Note: the PDK is modified. The flow below ran on ASAP7 with modified .lib files, in which the cells' delays, pin capacitances and power were randomly rescaled. The results are therefore not those of the original ASAP7. The other PDK files (.lef, .gds, wire RC) are unchanged.

==> src/rtl/spin_readout.sv <==
// spin_readout: runs a coupled-oscillator Ising network for a programmed time,
// then compares each cell's phase against cell 0 over a sampling window and
// commits a per-spin result bit (1 = out of phase for the majority of samples).
// Ports:
//   clk, axi_rstn          - clock, asynchronous active-low reset
//   start, run_cycles      - run request and anneal duration (latched on start)
//   ising_rstn             - network enable (low holds programmed spins)
//   osc_in                 - asynchronous cell outputs, bit 0 is the phase reference
//   busy, done             - activity flag, one-cycle completion pulse
//   rd_req, rd_addr        - register read strobe and select
//   rdata, rvalid          - read data, valid one cycle after rd_req
//   abort                  - only when SPIN_READOUT_ABORT_EN is defined
// Optional feature macro: SPIN_READOUT_ABORT_EN
module spin_readout #(
  parameter int unsigned NUM_SPINS     = 32,
  parameter int unsigned SAMPLE_CYCLES = 64
) (
  input  logic                 clk,
  input  logic                 axi_rstn,
  input  logic                 start,
  input  logic [31:0]          run_cycles,
  output logic                 ising_rstn,
  input  logic [NUM_SPINS-1:0] osc_in,
  output logic                 busy,
  output logic                 done,
  input  logic                 rd_req,
  input  logic [1:0]           rd_addr,
  output logic [31:0]          rdata,
  output logic                 rvalid
`ifdef SPIN_READOUT_ABORT_EN
  ,
  input  logic                 abort
`endif
);

  localparam int unsigned CW = $clog2(SAMPLE_CYCLES) + 1;
  localparam logic [CW-1:0] HALF = CW'(SAMPLE_CYCLES / 2);
  localparam logic [31:0] LAST_SAMPLE = 32'(SAMPLE_CYCLES - 1);

  typedef enum logic [1:0] {
    IDLE   = 2'd0,
    RUN    = 2'd1,
    SAMPLE = 2'd2,
    COMMIT = 2'd3
  } state_t;

  state_t               state, state_next;
  logic [NUM_SPINS-1:0] osc_meta, osc_sync;
  logic [31:0]          cnt, run_latch, result, result_nxt;
  logic [CW-1:0]        mcnt [NUM_SPINS];
  logic                 done_flag, abort_flag, abort_hit, status_rd;
  logic                 busy_nxt, ising_nxt, done_nxt;

`ifdef SPIN_READOUT_ABORT_EN
  assign abort_hit = abort && ((state == RUN) || (state == SAMPLE));
`else
  assign abort_hit = 1'b0;
`endif

  assign status_rd = rd_req && (rd_addr == 2'd1);

  // Two-flop synchronizer on the asynchronous cell outputs
  always_ff @(posedge clk or negedge axi_rstn) begin
    if (!axi_rstn) begin
      osc_meta <= '0;
      osc_sync <= '0;
    end else begin
      osc_meta <= osc_in;
      osc_sync <= osc_meta;
    end
  end

  // State register
  always_ff @(posedge clk or negedge axi_rstn) begin
    if (!axi_rstn) state <= IDLE;
    else           state <= state_next;
  end

  // Next-state logic; one down-counter serves both the anneal and the sample window
  always_comb begin
    state_next = state;
    case (state)
      IDLE:    if (start) state_next = RUN;
      RUN:     if (abort_hit) state_next = IDLE;
               else if (cnt == '0) state_next = SAMPLE;
      SAMPLE:  if (abort_hit) state_next = IDLE;
               else if (cnt == '0) state_next = COMMIT;
      COMMIT:  state_next = IDLE;
      default: state_next = IDLE;
    endcase
  end

  // Output decode from the next state so the registered outputs track the state register
  always_comb begin
    busy_nxt  = (state_next != IDLE);
    ising_nxt = (state_next == RUN) || (state_next == SAMPLE);
    done_nxt  = (state_next == COMMIT);
  end

  always_ff @(posedge clk or negedge axi_rstn) begin
    if (!axi_rstn) begin
      busy       <= 1'b0;
      ising_rstn <= 1'b0;
      done       <= 1'b0;
    end else begin
      busy       <= busy_nxt;
      ising_rstn <= ising_nxt;
      done       <= done_nxt;
    end
  end

  // Majority vote: strictly more than half the samples out of phase; bit 0 is the reference
  always_comb begin
    result_nxt = '0;
    for (int i = 1; i < NUM_SPINS; i++) result_nxt[i] = (mcnt[i] > HALF);
  end

  // Counters and result register
  always_ff @(posedge clk or negedge axi_rstn) begin
    if (!axi_rstn) begin
      cnt       <= '0;
      run_latch <= '0;
      result    <= '0;
      for (int i = 0; i < NUM_SPINS; i++) mcnt[i] <= '0;
    end else begin
      case (state)
        IDLE: begin
          if (start) begin
            cnt       <= run_cycles;
            run_latch <= run_cycles;
          end
        end
        RUN: begin
          if (abort_hit)       cnt <= '0;
          else if (cnt == '0)  cnt <= LAST_SAMPLE;
          else                 cnt <= cnt - 32'd1;
        end
        SAMPLE: begin
          if (abort_hit) begin
            cnt <= '0;
            for (int i = 0; i < NUM_SPINS; i++) mcnt[i] <= '0;
          end else begin
            if (cnt != '0) cnt <= cnt - 32'd1;
            for (int i = 0; i < NUM_SPINS; i++)
              mcnt[i] <= mcnt[i] + CW'(osc_sync[i] ^ osc_sync[0]);
          end
        end
        COMMIT: begin
          result <= result_nxt;
          for (int i = 0; i < NUM_SPINS; i++) mcnt[i] <= '0;
        end
        default: ;
      endcase
    end
  end

  // Sticky flags: a set in the same cycle as a status read wins
  always_ff @(posedge clk or negedge axi_rstn) begin
    if (!axi_rstn) begin
      done_flag  <= 1'b0;
      abort_flag <= 1'b0;
    end else begin
      if (state == COMMIT) done_flag <= 1'b1;
      else if (status_rd)  done_flag <= 1'b0;
      if (abort_hit)       abort_flag <= 1'b1;
      else if (status_rd)  abort_flag <= 1'b0;
    end
  end

  // Register read port, one cycle latency
  always_ff @(posedge clk or negedge axi_rstn) begin
    if (!axi_rstn) begin
      rvalid <= 1'b0;
      rdata  <= '0;
    end else begin
      rvalid <= rd_req;
      if (rd_req) begin
        case (rd_addr)
          2'd0:    rdata <= result;
          2'd1:    rdata <= {29'b0, abort_flag, done_flag, busy};
          2'd2:    rdata <= run_latch;
          default: rdata <= '0;
        endcase
      end
    end
  end

endmodule

==> config.mk <==
export PLATFORM = asap7
export DESIGN_NAME = spin_readout
export DESIGN_NICKNAME = d
export VERILOG_FILES = /design/src/rtl/spin_readout.sv
export SDC_FILE = /design/constraint.sdc
export NUM_CORES = 1
export LEC_CHECK = 0
export BUFFER_PORTS_ARGS = -buffer_cell BUFx2_ASAP7_75t_R
export CAP_MARGIN = 10
export CORE_UTILIZATION = 46
export CORNER = TC
export CTS_CLUSTER_SIZE = 8
export DETAILED_ROUTE_END_ITERATION = 16
export SYNTH_ARGS = -nofsm -noshare
export SYNTH_HDL_FRONTEND = slang
export SYNTH_SLANG_ARGS = --single-unit
export TC_NLDM_LIB_FILES = /design/modified/asap7sc7p5t_AO_RVT_TT_nldm_211120.lib /design/modified/asap7sc7p5t_INVBUF_RVT_TT_nldm_220122.lib /design/modified/asap7sc7p5t_OA_RVT_TT_nldm_211120.lib /design/modified/asap7sc7p5t_SIMPLE_RVT_TT_nldm_211120.lib /design/modified/asap7sc7p5t_SEQ_RVT_TT_nldm_220123.lib
==> constraint.sdc <==
# times in ps, capacitances in fF
create_clock -name clk -period 325 [get_ports clk]
set_input_delay 48.75 -clock clk [delete_from_list [all_inputs] [get_ports clk]]
set_output_delay 48.75 -clock clk [all_outputs]
set_load 2 [all_outputs]
==> asap7_excerpts/config.mk <==
# Excerpt of asap7/config.mk
# A value set with ?= is a default, which the design's own settings replace.
export DONT_USE_CELLS          = *x1p*_ASAP7* *xp*_ASAP7*
export DONT_USE_CELLS          += SDF* ICG*
export IO_PLACER_H             ?= M4
export IO_PLACER_V             ?= M5
export PLACE_DENSITY ?= 0.60
export MIN_ROUTING_LAYER       ?= M2
export MIN_CLK_ROUTING_LAYER   ?= M4
export MAX_ROUTING_LAYER       ?= M7
==> asap7_excerpts/tech.lef <==
# Excerpt of asap7/lef/asap7_tech_1x_201209.lef
LAYER M2
  TYPE ROUTING ;
  DIRECTION HORIZONTAL ;
  WIDTH 0.018 ;
  PITCH 0.045 0.036 ;
END M2
LAYER M3
  TYPE ROUTING ;
  DIRECTION VERTICAL ;
  PITCH 0.036 ;
  WIDTH 0.018 ;
END M3
LAYER M4
  TYPE ROUTING ;
  DIRECTION HORIZONTAL ;
  PITCH 0.048 ;
  WIDTH 0.024 ;
END M4
LAYER M5
  TYPE ROUTING ;
  DIRECTION VERTICAL ;
  PITCH 0.048 ;
  WIDTH 0.024 ;
END M5
LAYER M6
  TYPE ROUTING ;
  DIRECTION HORIZONTAL ;
  PITCH 0.064 ;
  WIDTH 0.032 ;
END M6
LAYER M7
  TYPE ROUTING ;
  DIRECTION VERTICAL ;
  PITCH 0.064 ;
  WIDTH 0.032 ;
  TYPE ROUTING ;
  DIRECTION VERTICAL ;
END M7
# Excerpt of asap7/lef/asap7sc7p5t_28_R_1x_220121a.lef
SITE asap7sc7p5t
  CLASS CORE ;
  SIZE 0.054 BY 0.270 ;
END asap7sc7p5t
==> asap7_excerpts/setRC.tcl <==
# Excerpt of asap7/setRC.tcl
# Resistance in kohm and capacitance in fF, per um of wire. Final timing uses extracted values instead.
set_layer_rc -layer M2 -resistance 4.62311E-02 -capacitance 1.84542E-01
set_layer_rc -layer M3 -resistance 3.63251E-02 -capacitance 1.53955E-01
set_layer_rc -layer M4 -resistance 2.03083E-02 -capacitance 1.89434E-01
set_layer_rc -layer M5 -resistance 1.93005E-02 -capacitance 1.71593E-01
set_layer_rc -layer M6 -resistance 1.18619E-02 -capacitance 1.76146E-01
set_layer_rc -layer M7 -resistance 1.25311E-02 -capacitance 1.47030E-01
set_wire_rc -signal -resistance 3.23151E-02 -capacitance 1.73323E-01
set_wire_rc -clock -resistance 5.13971E-02 -capacitance 1.44549E-01
==> asap7_excerpts/modified/cells.lib <==
/* modified .lib: these are not the original PDK's values */
/* Excerpt of the modified library that the flow read. It holds, for a selection of cell families,
   the type with the most total area after synthesis of run 1. It also covers part of the worst
   setup path after layout of run 1. Delay tables are given for some arcs of that path, cut to the
   rows and columns near its slews and loads. Of an arc's conditions, only those that set its delay
   on the path are kept. Further tables are examples, with their first few index points only. All
   files have the units and conditions of the first. Other cells, attributes and tables are omitted.
   */
/* /design/modified/asap7sc7p5t_AO_RVT_TT_nldm_211120.lib (modified) */
library (asap7sc7p5t_AO_RVT_TT_nldm_211120) {
  delay_model : table_lookup;
  capacitive_load_unit (1,ff);
  leakage_power_unit : "1pW";
  time_unit : "1ps";
  voltage_unit : "1V";
  nom_voltage : 0.7;
  lu_table_template (delay_template_7x7_x1) {
    variable_1 : input_net_transition;
    variable_2 : total_output_net_capacitance;
  }
  power_lut_template (power_template_7x7_x1) {
    variable_1 : input_transition_time;
    variable_2 : total_output_net_capacitance;
  }
  cell (AO21x1_ASAP7_75t_R) {
    area : 0.08748;
    leakage_power () {
      value : 155.306;
    }
    pin (Y) {
      direction : output;
      function : "(A1 * A2) + (B)";
      timing () {
        related_pin : "A1";
        timing_sense : positive_unate;
        timing_type : combinational;
        cell_rise (delay_template_7x7_x1) {
          index_1 ("5, 10");
          index_2 ("0.72, 1.44");
          values ( \
            "11.9482, 14.2934", \
            "12.7422, 15.0862" \
          );
        }
      }
      internal_power () {
        related_pin : "B";
        when : "(!A1 * !A2)";
        rise_power (power_template_7x7_x1) {
          index_1 ("5, 10, 20");
          index_2 ("0.72, 1.44");
          values ( \
            "0.104104, 0.10828", \
            "0.0998194, 0.103759", \
            "0.0956211, 0.0989415" \
          );
        }
      }
    }
    pin (A1) {
      direction : input;
      capacitance : 0.589387;
    }
    pin (A2) {
      direction : input;
      capacitance : 0.604221;
    }
    pin (B) {
      direction : input;
      capacitance : 0.604981;
    }
  }
}
/* /design/modified/asap7sc7p5t_INVBUF_RVT_TT_nldm_220122.lib (modified) */
library (asap7sc7p5t_INVBUF_RVT_TT_nldm_211120) {
  lu_table_template (delay_template_7x7_x1) {
    variable_1 : input_net_transition;
    variable_2 : total_output_net_capacitance;
  }
  cell (BUFx2_ASAP7_75t_R) {
    area : 0.0729;
    leakage_power () {
      value : 291.952;
    }
    pin (Y) {
      direction : output;
      function : "A";
    }
    pin (A) {
      direction : input;
      capacitance : 0.416738;
    }
  }
  cell (BUFx3_ASAP7_75t_R) {
    area : 0.08748;
    pin (Y) {
      direction : output;
      function : "A";
      timing () {
        related_pin : "A";
        timing_sense : positive_unate;
        timing_type : combinational;
        cell_fall (delay_template_7x7_x1) {
          index_1 ("10, 20, 40");
          index_2 ("5.76, 11.52, 23.04");
          values ( \
            "17.2698, 22.0073, 31.0225", \
            "19.8607, 24.478, 33.4849", \
            "24.4367, 29.1919, 38.1138" \
          );
        }
      }
    }
    pin (A) {
      direction : input;
      capacitance : 0.49108;
    }
  }
  cell (BUFx6f_ASAP7_75t_R) {
    area : 0.1458;
    pin (Y) {
      direction : output;
      function : "A";
      timing () {
        related_pin : "A";
        timing_sense : positive_unate;
        timing_type : combinational;
        cell_fall (delay_template_7x7_x1) {
          index_1 ("20, 40, 80");
          index_2 ("5.76, 11.52, 23.04");
          values ( \
            "16.67, 19.3452, 24.1061", \
            "21.0176, 23.7857, 28.5857", \
            "27.0604, 29.944, 34.8683" \
          );
        }
      }
    }
    pin (A) {
      direction : input;
      capacitance : 0.938239;
    }
  }
  cell (INVx1_ASAP7_75t_R) {
    area : 0.04374;
    leakage_power () {
      value : 109.991;
    }
    pin (Y) {
      direction : output;
      function : "!A";
      timing () {
        related_pin : "A";
        timing_sense : negative_unate;
        timing_type : combinational;
        cell_rise (delay_template_7x7_x1) {
          index_1 ("5, 10, 20");
          index_2 ("0.72, 1.44");
          values ( \
            "5.45665, 7.77459", \
            "6.87249, 9.17656", \
            "9.15863, 12.0622" \
          );
        }
      }
    }
    pin (A) {
      direction : input;
      capacitance : 0.644725;
    }
  }
}
/* /design/modified/asap7sc7p5t_OA_RVT_TT_nldm_211120.lib (modified) */
library (asap7sc7p5t_OA_RVT_TT_nldm_211120) {
  lu_table_template (delay_template_7x7_x1) {
    variable_1 : input_net_transition;
    variable_2 : total_output_net_capacitance;
  }
  power_lut_template (power_template_7x7_x1) {
    variable_1 : input_transition_time;
    variable_2 : total_output_net_capacitance;
  }
  cell (OAI21x1_ASAP7_75t_R) {
    area : 0.11664;
    leakage_power () {
      value : 242.347;
    }
    pin (Y) {
      direction : output;
      function : "(!A1 * !A2) + (!B)";
      timing () {
        related_pin : "A1";
        timing_sense : negative_unate;
        timing_type : combinational;
        cell_rise (delay_template_7x7_x1) {
          index_1 ("5, 10");
          index_2 ("0.72, 1.44, 2.88");
          values ( \
            "5.7857, 7.38158, 10.5488", \
            "6.63522, 8.24712, 11.4344" \
          );
        }
      }
      internal_power () {
        related_pin : "B";
        when : "(!A1 * A2)";
        rise_power (power_template_7x7_x1) {
          index_1 ("5, 10, 20");
          index_2 ("0.72, 1.44, 2.88");
          values ( \
            "0.292414, 0.295554, 0.300601", \
            "0.283896, 0.289584, 0.291652", \
            "0.280195, 0.281857, 0.288415" \
          );
        }
      }
    }
    pin (A1) {
      direction : input;
      capacitance : 0.856548;
    }
    pin (A2) {
      direction : input;
      capacitance : 0.733423;
    }
    pin (B) {
      direction : input;
      capacitance : 0.963031;
    }
  }
}
/* /design/modified/asap7sc7p5t_SIMPLE_RVT_TT_nldm_211120.lib (modified) */
library (asap7sc7p5t_SIMPLE_RVT_TT_nldm_211120) {
  lu_table_template (delay_template_7x7_x1) {
    variable_1 : input_net_transition;
    variable_2 : total_output_net_capacitance;
  }
  cell (AND2x2_ASAP7_75t_R) {
    area : 0.08748;
    leakage_power () {
      value : 317.546;
    }
    pin (Y) {
      direction : output;
      function : "(A * B)";
      timing () {
        related_pin : "B";
        timing_sense : positive_unate;
        timing_type : combinational;
        cell_rise (delay_template_7x7_x1) {
          index_1 ("5, 10");
          index_2 ("1.44, 2.88, 5.76");
          values ( \
            "12.0202, 14.2598, 18.1614", \
            "13.046, 15.2814, 19.1691" \
          );
        }
      }
    }
    pin (A) {
      direction : input;
      capacitance : 0.328662;
    }
    pin (B) {
      direction : input;
      capacitance : 0.357899;
    }
  }
  cell (NAND2x1_ASAP7_75t_R) {
    area : 0.08748;
    leakage_power () {
      value : 184.296;
    }
    pin (Y) {
      direction : output;
      function : "(!A) + (!B)";
      timing () {
        related_pin : "A";
        timing_sense : negative_unate;
        timing_type : combinational;
        cell_rise (delay_template_7x7_x1) {
          index_1 ("5, 10, 20");
          index_2 ("0.72, 1.44");
          values ( \
            "10.0658, 12.9411", \
            "11.7297, 14.6994", \
            "15.2782, 18.1919" \
          );
        }
      }
    }
    pin (A) {
      direction : input;
      capacitance : 0.960478;
    }
    pin (B) {
      direction : input;
      capacitance : 0.960621;
    }
  }
  cell (NOR2x1_ASAP7_75t_R) {
    area : 0.08748;
    leakage_power () {
      value : 118.991;
    }
    pin (Y) {
      direction : output;
      function : "(!A * !B)";
      timing () {
        related_pin : "A";
        timing_sense : negative_unate;
        timing_type : combinational;
        cell_rise (delay_template_7x7_x1) {
          index_1 ("5, 10");
          index_2 ("0.72, 1.44");
          values ( \
            "6.45732, 8.40936", \
            "7.50346, 9.4709" \
          );
        }
      }
    }
    pin (A) {
      direction : input;
      capacitance : 0.730993;
    }
    pin (B) {
      direction : input;
      capacitance : 0.742541;
    }
  }
  cell (OR3x1_ASAP7_75t_R) {
    area : 0.08748;
    pin (Y) {
      direction : output;
      function : "(A) + (B) + (C)";
      timing () {
        related_pin : "C";
        timing_sense : positive_unate;
        timing_type : combinational;
        cell_fall (delay_template_7x7_x1) {
          index_1 ("5, 10, 20, 40, 80");
          index_2 ("1.44, 2.88, 5.76, 11.52");
          values ( \
            "27.4361, 32.6053, 41.5599, 58.189", \
            "28.4236, 33.6003, 42.5286, 59.1763", \
            "30.2362, 35.3915, 44.349, 60.9966", \
            "33.4755, 38.6665, 47.5987, 64.2807", \
            "38.2037, 43.5749, 52.6624, 69.4382" \
          );
        }
      }
    }
    pin (A) {
      direction : input;
      capacitance : 0.431802;
    }
    pin (B) {
      direction : input;
      capacitance : 0.403735;
    }
    pin (C) {
      direction : input;
      capacitance : 0.403944;
    }
  }
  cell (OR4x1_ASAP7_75t_R) {
    area : 0.10206;
    leakage_power () {
      value : 208.743;
    }
    pin (Y) {
      direction : output;
      function : "(A) + (B) + (C) + (D)";
    }
    pin (A) {
      direction : input;
      capacitance : 0.435208;
    }
    pin (B) {
      direction : input;
      capacitance : 0.402854;
    }
    pin (C) {
      direction : input;
      capacitance : 0.399877;
    }
    pin (D) {
      direction : input;
      capacitance : 0.414079;
    }
  }
  cell (TIEHIx1_ASAP7_75t_R) {
    area : 0.04374;
    leakage_power () {
      value : 2.13947;
    }
    pin (H) {
      direction : output;
      function : "1";
    }
  }
  cell (XNOR2x1_ASAP7_75t_R) {
    area : 0.17496;
    leakage_power () {
      value : 550.665;
    }
    pin (Y) {
      direction : output;
      function : "(A * B) + (!A * !B)";
      timing () {
        related_pin : "B";
        timing_sense : positive_unate;
        timing_type : combinational;
        when : "A";
        cell_fall (delay_template_7x7_x1) {
          index_1 ("20, 40, 80");
          index_2 ("1.44, 2.88");
          values ( \
            "16.3284, 19.2188", \
            "20.1273, 23.0771", \
            "25.3932, 28.3629" \
          );
        }
      }
    }
    pin (A) {
      direction : input;
      capacitance : 1.47397;
    }
    pin (B) {
      direction : input;
      capacitance : 1.47086;
    }
  }
  cell (XOR2x2_ASAP7_75t_R) {
    area : 0.16038;
    pin (Y) {
      direction : output;
      function : "(A * !B) + (!A * B)";
      timing () {
        related_pin : "B";
        timing_sense : negative_unate;
        timing_type : combinational;
        when : "A";
        cell_rise (delay_template_7x7_x1) {
          index_1 ("5, 10, 20");
          index_2 ("1.44, 2.88");
          values ( \
            "21.1474, 23.6111", \
            "22.2787, 24.7426", \
            "24.5306, 26.9942" \
          );
        }
      }
    }
    pin (A) {
      direction : input;
      capacitance : 0.893212;
    }
    pin (B) {
      direction : input;
      capacitance : 0.94287;
    }
  }
}
/* /design/modified/asap7sc7p5t_SEQ_RVT_TT_nldm_220123.lib (modified) */
library (asap7sc7p5t_SEQ_RVT_TT_nldm_220123) {
  lu_table_template (delay_template_7x7) {
    variable_1 : input_net_transition;
    variable_2 : total_output_net_capacitance;
  }
  power_lut_template (passive_power_template_7x1) {
    variable_1 : input_transition_time;
  }
  cell (DFFASRHQNx1_ASAP7_75t_R) {
    area : 0.37908;
    leakage_power () {
      value : 357.808;
    }
    pin (QN) {
      direction : output;
      function : "IQN";
      timing () {
        related_pin : "CLK";
        timing_sense : non_unate;
        timing_type : rising_edge;
        cell_fall (delay_template_7x7) {
          index_1 ("5, 10");
          index_2 ("0.72, 1.44, 2.88");
          values ( \
            "46.0383, 51.157, 59.1502", \
            "47.5445, 52.675, 60.672" \
          );
        }
      }
    }
    pin (CLK) {
      direction : input;
      capacitance : 0.421238;
      internal_power () {
        when : "(!D * !RESETN * !SETN * !QN)";
        rise_power (passive_power_template_7x1) {
          index_1 ("5, 10");
          values ( \
            "0.18691, 0.184876" \
          );
        }
      }
    }
    pin (D) {
      direction : input;
      capacitance : 0.511128;
    }
    pin (RESETN) {
      direction : input;
      capacitance : 0.673209;
    }
    pin (SETN) {
      direction : input;
      capacitance : 0.9823;
    }
    ff (IQN,IQNN) {
      clear : "!SETN";
      clocked_on : "CLK";
      next_state : "!D";
      preset : "!RESETN";
    }
  }
}
(results with the modified .lib)
The excerpt's cells in the synthesized netlist of run 1
Cells by type: DFFASRHQNx1 (number 415, area 157.318 um^2); OAI21x1 (number 204, area 23.795 um^2); AO21x1 (number 269, area 23.532 um^2); BUFx2 (number 120, area 8.748 um^2); AND2x2 (number 77, area 6.736 um^2); OR4x1 (number 64, area 6.532 um^2); OR3x1 (number 67, area 5.861 um^2); INVx1 (number 122, area 5.336 um^2); XNOR2x1 (number 30, area 5.249 um^2); XOR2x2 (number 31, area 4.972 um^2); NAND2x1 (number 50, area 4.374 um^2); NOR2x1 (number 37, area 3.237 um^2); BUFx6f (number 2, area 0.292 um^2); BUFx3 (number 2, area 0.175 um^2); TIEHIx1 (number 1, area 0.044 um^2); other types (20) (number 470, area 52.007 um^2); all cells (number 1961, area 308.207 um^2).

Cell delays on the worst setup path of the routed design of run 1
Loads are pin plus wire capacitance. Wire resistance can move a delay away from a plain table lookup.

Path type: register to register. Clock arrival at the launching flip-flop: 65.1 ps.

Arcs: DFFASRHQNx1 (timing arc CLK to QN, transitions rise to fall, input wire delay 0.0 ps, input slew 6.5 ps, load capacitance 1.07 fF, arc delay 49.0 ps, output arrival 114.0 ps); BUFx6f (timing arc A to Y, transitions fall to fall, input wire delay 0.1 ps, input slew 21.2 ps, load capacitance 13.63 fF, arc delay 18.5 ps, output arrival 132.6 ps); BUFx3 (timing arc A to Y, transitions fall to fall, input wire delay 0.3 ps, input slew 16.5 ps, load capacitance 18.50 fF, arc delay 24.0 ps, output arrival 156.9 ps); XNOR2x1 (timing arc B to Y, transitions fall to fall, input wire delay 9.2 ps, input slew 46.2 ps, load capacitance 2.57 fF, arc delay 23.2 ps, output arrival 189.3 ps); OR3x1 (timing arc C to Y, transitions fall to fall, input wire delay 0.2 ps, input slew 18.1 ps, load capacitance 2.54 fF, arc delay 33.7 ps, output arrival 223.2 ps); OR3x1 (timing arc C to Y, transitions fall to fall, input wire delay 0.2 ps, input slew 21.7 ps, load capacitance 3.26 fF, arc delay 36.8 ps, output arrival 260.2 ps); OR4x1 (timing arc D to Y, transitions fall to fall, input wire delay 0.1 ps, input slew 25.8 ps, load capacitance 1.24 fF, arc delay 37.8 ps, output arrival 298.0 ps); XOR2x2 (timing arc B to Y, transitions fall to rise, input wire delay 0.1 ps, input slew 16.7 ps, load capacitance 0.53 fF, arc delay 22.2 ps, output arrival 320.4 ps); AND2x2 (timing arc B to Y, transitions rise to rise, input wire delay 0.0 ps, input slew 5.7 ps, load capacitance 0.55 fF, arc delay 10.8 ps, output arrival 331.2 ps).

Arrival time: 331.2 ps. Data required time: 368.9 ps. Path slack: 37.7 ps.

(results with the modified .lib)
==> impl_metrics.env, run 1 <==
export IMPL_path_cells="BUFx6f > BUFx3 > XNOR2x1 > OR3x1 > OR3x1 > OR4x1 > XOR2x2 > AND2x2"
export IMPL_start_util_pct=46.55
export IMPL_cts_buffer_depth=3
export IMPL_yosysWarnings=1
export IMPL_insertedDiodeCount=0
export IMPL_wl_mm=6.377
export IMPL_cp_slowest_cell="DFFASRHQNx1"
export IMPL_rsz0062_at_grt="false"
export IMPL_post_route_min_period_ps=287.3
export IMPL_setup_tns_final_ps=0
export IMPL_place_congestion=0.5664
export IMPL_grt_pass1_vias=19025
export IMPL_grt_max_degree=122
export IMPL_path_clk_slew_ps=7
export IMPL_wl_per_cell_um=2.284
export IMPL_total_power_uw=2939
export IMPL_hpwl_mm=4.020
export IMPL_layout_common_cells="415 x DFFASRHQNx1, 415 x TIEHIx1, 269 x AO21x1"
export IMPL_r2r_start="osc_sync[0]$_DFF_PN0_"
export IMPL_drive_gt1_share_pct=26.98
export IMPL_areaGrowthSynthToFinish_pct=17.17
export IMPL_cts_sinks=415
export IMPL_status="finished, final reports clean"
export IMPL_switching_share_pct=27.76
export IMPL_finalClockSkew_ps=6.899
export IMPL_maxSlewViolCount=0
export IMPL_critPathMaxFanout=10
export IMPL_drtIter0Drc=489
export IMPL_cts_resized=0
export IMPL_nets=2622
export IMPL_end_kind="flop"
export IMPL_timing_max_cap_violations=0
export IMPL_synth_cell_area_um2=308.2
export IMPL_worstPathArrival_ps=331
export IMPL_synth_seq_cells=415
export IMPL_die_y_um=27.88
export IMPL_avgSynthCellArea_um2=0.1572
export IMPL_leakage_uw=0.4807
export IMPL_setup_viol=0
export IMPL_start_kind="flop"
export IMPL_worstMarginPinSlew_ps=185.1
export IMPL_p_int_uw=2123
export IMPL_grt_remaining_overflow=0
export IMPL_synth_area_leaders="DFFASRHQNx1 51%, OAI21x1 7.7%, AO21x1 7.6%, OA21x2 5.7%, BUFx2 2.8%"
export IMPL_postCtsSetupRepairBufs=0
export IMPL_synth_top_area_share_pct=51.04
export IMPL_cp_required_ps=369
export IMPL_rows=95
export IMPL_p_clk_share_pct=61.3
export IMPL_antenna_left=0
export IMPL_path_delay_family="simple AND/OR/NAND/NOR gates"
export IMPL_hold_ws_ps=5.565
export IMPL_hold_path_class="in -> reg"
export IMPL_powerDensity_nw_per_um2=8139
export IMPL_period_share_pct=88.41
export IMPL_slew_headroom_pct=42.16
export IMPL_post_route_drc_count=0
export IMPL_cp_startpoint="osc_sync[0]$_DFF_PN0_"
export IMPL_combPwrFrac_pct=10.9
export IMPL_cts_buffers=57
export IMPL_cpMostUsedCell="OR3x1"
export IMPL_min_from="osc_in[28]"
export IMPL_die_area_um2=777.5
export IMPL_final_core_util_pct=54.54
export IMPL_yosys_area_top_type="DFFASRHQNx1"
export IMPL_grt_pass1_wl_mm=10.03
export IMPL_die_w_um=27.88
export IMPL_max_clock_freq_ghz=3.480
export IMPL_grtUsageTotal_pct=9.826
export IMPL_ctsHoldBuffers=96
export IMPL_vdd_drop_max_mv=5.719
export IMPL_coreArea_um2=662.1
export IMPL_place_ws_ps=45.73
export IMPL_hold_viol=0
export IMPL_dr_pass1_iters=4
export IMPL_numPortBuffers=105
export IMPL_p_sw_uw=816.0
export IMPL_fill_cells=3479
export IMPL_ios=106
export IMPL_seq_power_share_pct=27.8
export IMPL_clk_latency_ps=65
export IMPL_crit_type="reg -> reg"
export IMPL_viasPerCell=7.556
export IMPL_cts_tree="built"
export IMPL_timing_final_ws_setup_ps=37.66
export IMPL_cts_root_buf="BUFx8"
export IMPL_syn_inst=1961
export IMPL_num_vias=21096
export IMPL_htree_num_levels=2
export IMPL_max_stage_delay_ps=49
export IMPL_cp_num_buf_inv=2
export IMPL_ys_seq_area_share_pct=51.04
export IMPL_synth_distinct_cells=35
==> power by group through the flow <==
stage	sequential, uW	clock, uW	combinational (uW)
after floorplan	810	0	224
after global placement	822	0	297
after detailed placement	823	0	300
after CTS	816	1830	320
after global routing	821	1880	341
final	816	1800	321
==> routing by layer <==
| layer | wire length [um] | GRT usage (%) | up-vias |
|---|---|---|---|
| M7 | 0 | 0 | - |
| M6 | 0 | 0 | 0 |
| M5 | 150 | 1.818 | 0 |
| M4 | 586 | 2.370 | 147 |
| M3 | 3083 | 19.20 | 1060 |
| M2 | 2557 | 25.07 | 12229 |
| M1 | - | - | 7660 |
==> cell families (layout without fill, tap and decap cells) <==
logic type / after synthesis / in the layout / synth area share (%)
xor gates and xnor gates: 62 / 62 / 3.368
and+or+nand+nor: 443 / 443 / 13.51
buffers and inverters: 249 / 428 / 4.977
AOI/OAI and AO/OA: 791 / 791 / 27.09
other: 1 / 415 / 0.01419
DFF: 415 / 415 / 51.04
==> sequential cells by signal, summed over array words and instances, names as in the netlist, 2 cells and up <==
signal     flops
cnt           32
mcnt         217
osc_meta      32
osc_sync      32
rdata         32
result        31
run_latch     32
state          2
==> layout make-up <==
type,count,area [um2],share of cell area (%)
well taps,238,6.940,1.922
flip-flops and latches,415,157.3,43.56
tie cells,415,18.15,5.027
clock inverters,1,0.1166,0.03230
clock buffers,60,18.30,5.067
multi-input cells,1296,135.5,37.52
repair buffers,245,19.45,5.386
inverters,122,5.336,1.478
==> worst register-to-register path, delay by kind of cell, from the launching register on <==
kind	cells	stage delay, ps
xor+xnor	2	55
buf+inv	2	43
flops	1	49
simple gates	4	120
==> cells in the mapped netlist (all sizes together) <==
cell,count
AND2,78
AND3,16
AND4,25
AND5,40
AO21,269
AO22,6
AO221,4
AO32,14
AOI21,40
AOI22,7
BUF,127
DFFASRHQN,415
INV,122
NAND2,50
NAND3,1
NOR2,37
NOR3,1
OA21,173
OA211,34
OAI21,204
OAI22,40
OR2,63
OR3,67
OR4,64
OR5,1
TIEHI,1
XNOR2,31
XOR2,31
==> final timing paths <==
check / endpoint / slack [ps] / depth (start not counted)
setup / recovery: mcnt[132]$_DFFE_PN0P_ / 38 / 8
hold / removal: osc_meta[28]$_DFF_PN0_ / 6 / 3
setup reg to reg: mcnt[132]$_DFFE_PN0P_ / 38 / 8
hold reg to reg: osc_sync[14]$_DFF_PN0_ / 37 / 1
max in group asynchronous: osc_meta[25]$_DFF_PN0_ / 256 / 3
min in group asynchronous: mcnt[153]$_DFFE_PN0P_ / 10 / 3
==> stage by stage <==
step / cells / cell area [um2]
2_1_floorplan: 2375 / 326.3
3_3_place_gp: 2633 / 335.6
3_5_place_dp: 2633 / 335.6
4_1_cts: 2790 / 361.0
5_1_grt: 2792 / 361.1
6_report: 2792 / 361.1
Power figures use the tool's default switching activity.
==> inputs of run 2 (changes only) <==
clock period = 270 ps   (was 325 ps; I/O delays follow)
(results with the modified .lib)
==> impl_metrics.env, run 2 (same netlist as run 1, synthesis figures left out) <==
export IMPL_status="finished, final reports clean"
export IMPL_die_w_um=27.88
export IMPL_grtUsageTotal_pct=10.05
export IMPL_drive_gt1_share_pct=30.46
export IMPL_setup_viol=0
export IMPL_largest_register_ffs=217
export IMPL_die_area_um2=777.5
export IMPL_num_vias=21623
export IMPL_hpwl_mm=4.134
export IMPL_cts_sinks=415
export IMPL_path_clk_slew_ps=7
export IMPL_end_kind="flop"
export IMPL_cp_slowest_cell="OR5x1"
export IMPL_maxSlewViolCount=0
export IMPL_areaGrowthSynthToFinish_pct=20.60
export IMPL_hold_path_class="in -> reg"
export IMPL_period_share_pct=96.45
export IMPL_powerDensity_nw_per_um2=9437
export IMPL_cp_num_buf_inv=2
export IMPL_total_power_uw=3508
export IMPL_post_route_min_period_ps=260.4
export IMPL_drtIter0Drc=535
export IMPL_clk_latency_ps=65
export IMPL_max_clock_freq_ghz=3.840
export IMPL_layout_common_cells="415 x DFFASRHQNx1, 415 x TIEHIx1, 269 x AO21x1"
export IMPL_insertedDiodeCount=0
export IMPL_coreArea_um2=662.1
export IMPL_m4_length_um=583
export IMPL_dr_pass1_iters=4
export IMPL_path_delay_family="simple AND/OR/NAND/NOR gates"
export IMPL_crit_type="reg -> reg"
export IMPL_place_inst=2704
export IMPL_vdd_drop_max_mv=4.670
export IMPL_hold_ws_ps=4.734
export IMPL_die_y_um=27.88
export IMPL_htree_num_levels=2
export IMPL_wl_per_cell_um=2.223
export IMPL_hold_viol=0
export IMPL_start_kind="flop"
export IMPL_instances_no_fill=2920
export IMPL_cts_root_buf="BUFx8"
export IMPL_worstSetupPathDepth=8
export IMPL_m2Wirelength_mm=2.625
export IMPL_grt_max_degree=93
export IMPL_start_util_pct=46.55
export IMPL_r2r_cells=8
export IMPL_grt_pass1_wl_mm=10.31
export IMPL_worstMarginPinSlew_ps=172.2
export IMPL_timing_max_cap_violations=0
export IMPL_cts_tree="built"
export IMPL_wl_mm=6.492
export IMPL_regMostFlops="mcnt"
export IMPL_setup_tns_final_ps=0
export IMPL_path_cells="AND4x1 > NAND2x1 > OR5x1 > OAI21x1 > INVx1 > BUFx6f > OA211x2 > AOI21x1"
export IMPL_seqCellArea_um2=157.3
export IMPL_cts_buffers=57
export IMPL_leakage_uw=0.5183
export IMPL_ios=106
export IMPL_place_congestion=0.5605
export IMPL_route_m3_wl_mm=3.149
export IMPL_cp_required_ps=313
export IMPL_place_ws_ps=8.803
export IMPL_multi_input_area_um2=135.5
export IMPL_max_stage_delay_ps=57
export IMPL_finalClockSkew_ps=6.141
export IMPL_slew_headroom_pct=46.20
export IMPL_grt_remaining_overflow=0
export IMPL_grt_pass1_vias=19992
export IMPL_rsz0062_at_grt="false"
export IMPL_fill_cells=3455
export IMPL_antenna_left=0
export IMPL_timing_final_ws_setup_ps=9.587
export IMPL_post_route_drc_count=0
export IMPL_cts_buffer_depth=3
export IMPL_hold_depth=3
export IMPL_rows=95
export IMPL_viasPerCell=7.405
export IMPL_nets=2753
export IMPL_numPortBuffers=105
export IMPL_worstPathArrival_ps=304
export IMPL_critPathMaxFanout=40
[run 2: final cells by class]
type                            count  share of cell area (%)
Tie cell                          415                   4.884
Clock buffer                       58                   4.750
Sequential cell                   415                   42.33
Timing Repair Buffer              376                   8.281
Tap cell                          238                   1.867
Multi-Input combinational cell   1296                   36.46
Inverter                          122                   1.436
[run 2: tightest hold or removal path, stage by stage]
cell    delay [ps]
BUFx2           11
BUFx2           13
AO21x1          14
[run 2: repair_timing]
| item | CTS | global route |
|---|---|---|
| gates resized for setup | 0 | 2 |
| hold endpoints to repair | 164 | 0 |
| hold buffers | 151 | 0 |
| setup endpoints to repair | 0 | 14 |
| setup buffers | 0 | 7 |
[run 2: power by group]
part / internal, uW / total, uW / switching, uW
combinational: 201 / 438 / 237
sequential: 906 / 968 / 62.3
clock: 1430 / 2100 / 674
total: 2530 / 3510 / 972
[run 2: path summary, 6_finish.rpt]
path,start,end,slack [ps]
setup reg to reg,cnt[17]$_DFFE_PN0P_,cnt[29]$_DFFE_PN0P_,10
setup / recovery,cnt[17]$_DFFE_PN0P_,cnt[29]$_DFFE_PN0P_,10
min in group asynchronous,axi_rstn,mcnt[122]$_DFFE_PN0P_,8
hold / removal,run_cycles[8],run_latch[8]$_DFFE_PN0P_,5
max in group asynchronous,axi_rstn,osc_sync[23]$_DFF_PN0_,173
hold reg to reg,osc_meta[27]$_DFF_PN0_,osc_sync[27]$_DFF_PN0_,37
[run 2: stage by stage]
stage,utilization (%),cell area [um2]
final,56.14,371.7
after global routing,56.14,371.7
after CTS,56.03,371.0
after detailed placement,51.70,342.3
after global placement,51.70,342.3
after floorplan,-,326.3
[run 2: per-layer routing]
metal	GRT usage, %	vias up	part of all wire (%)
M1	-	7919	-
M2	25.52	12410	40
M3	19.95	1147	49
M4	2.361	147	9.0
M5	1.637	0	2.0
M6	0	0	0
M7	0	-	0
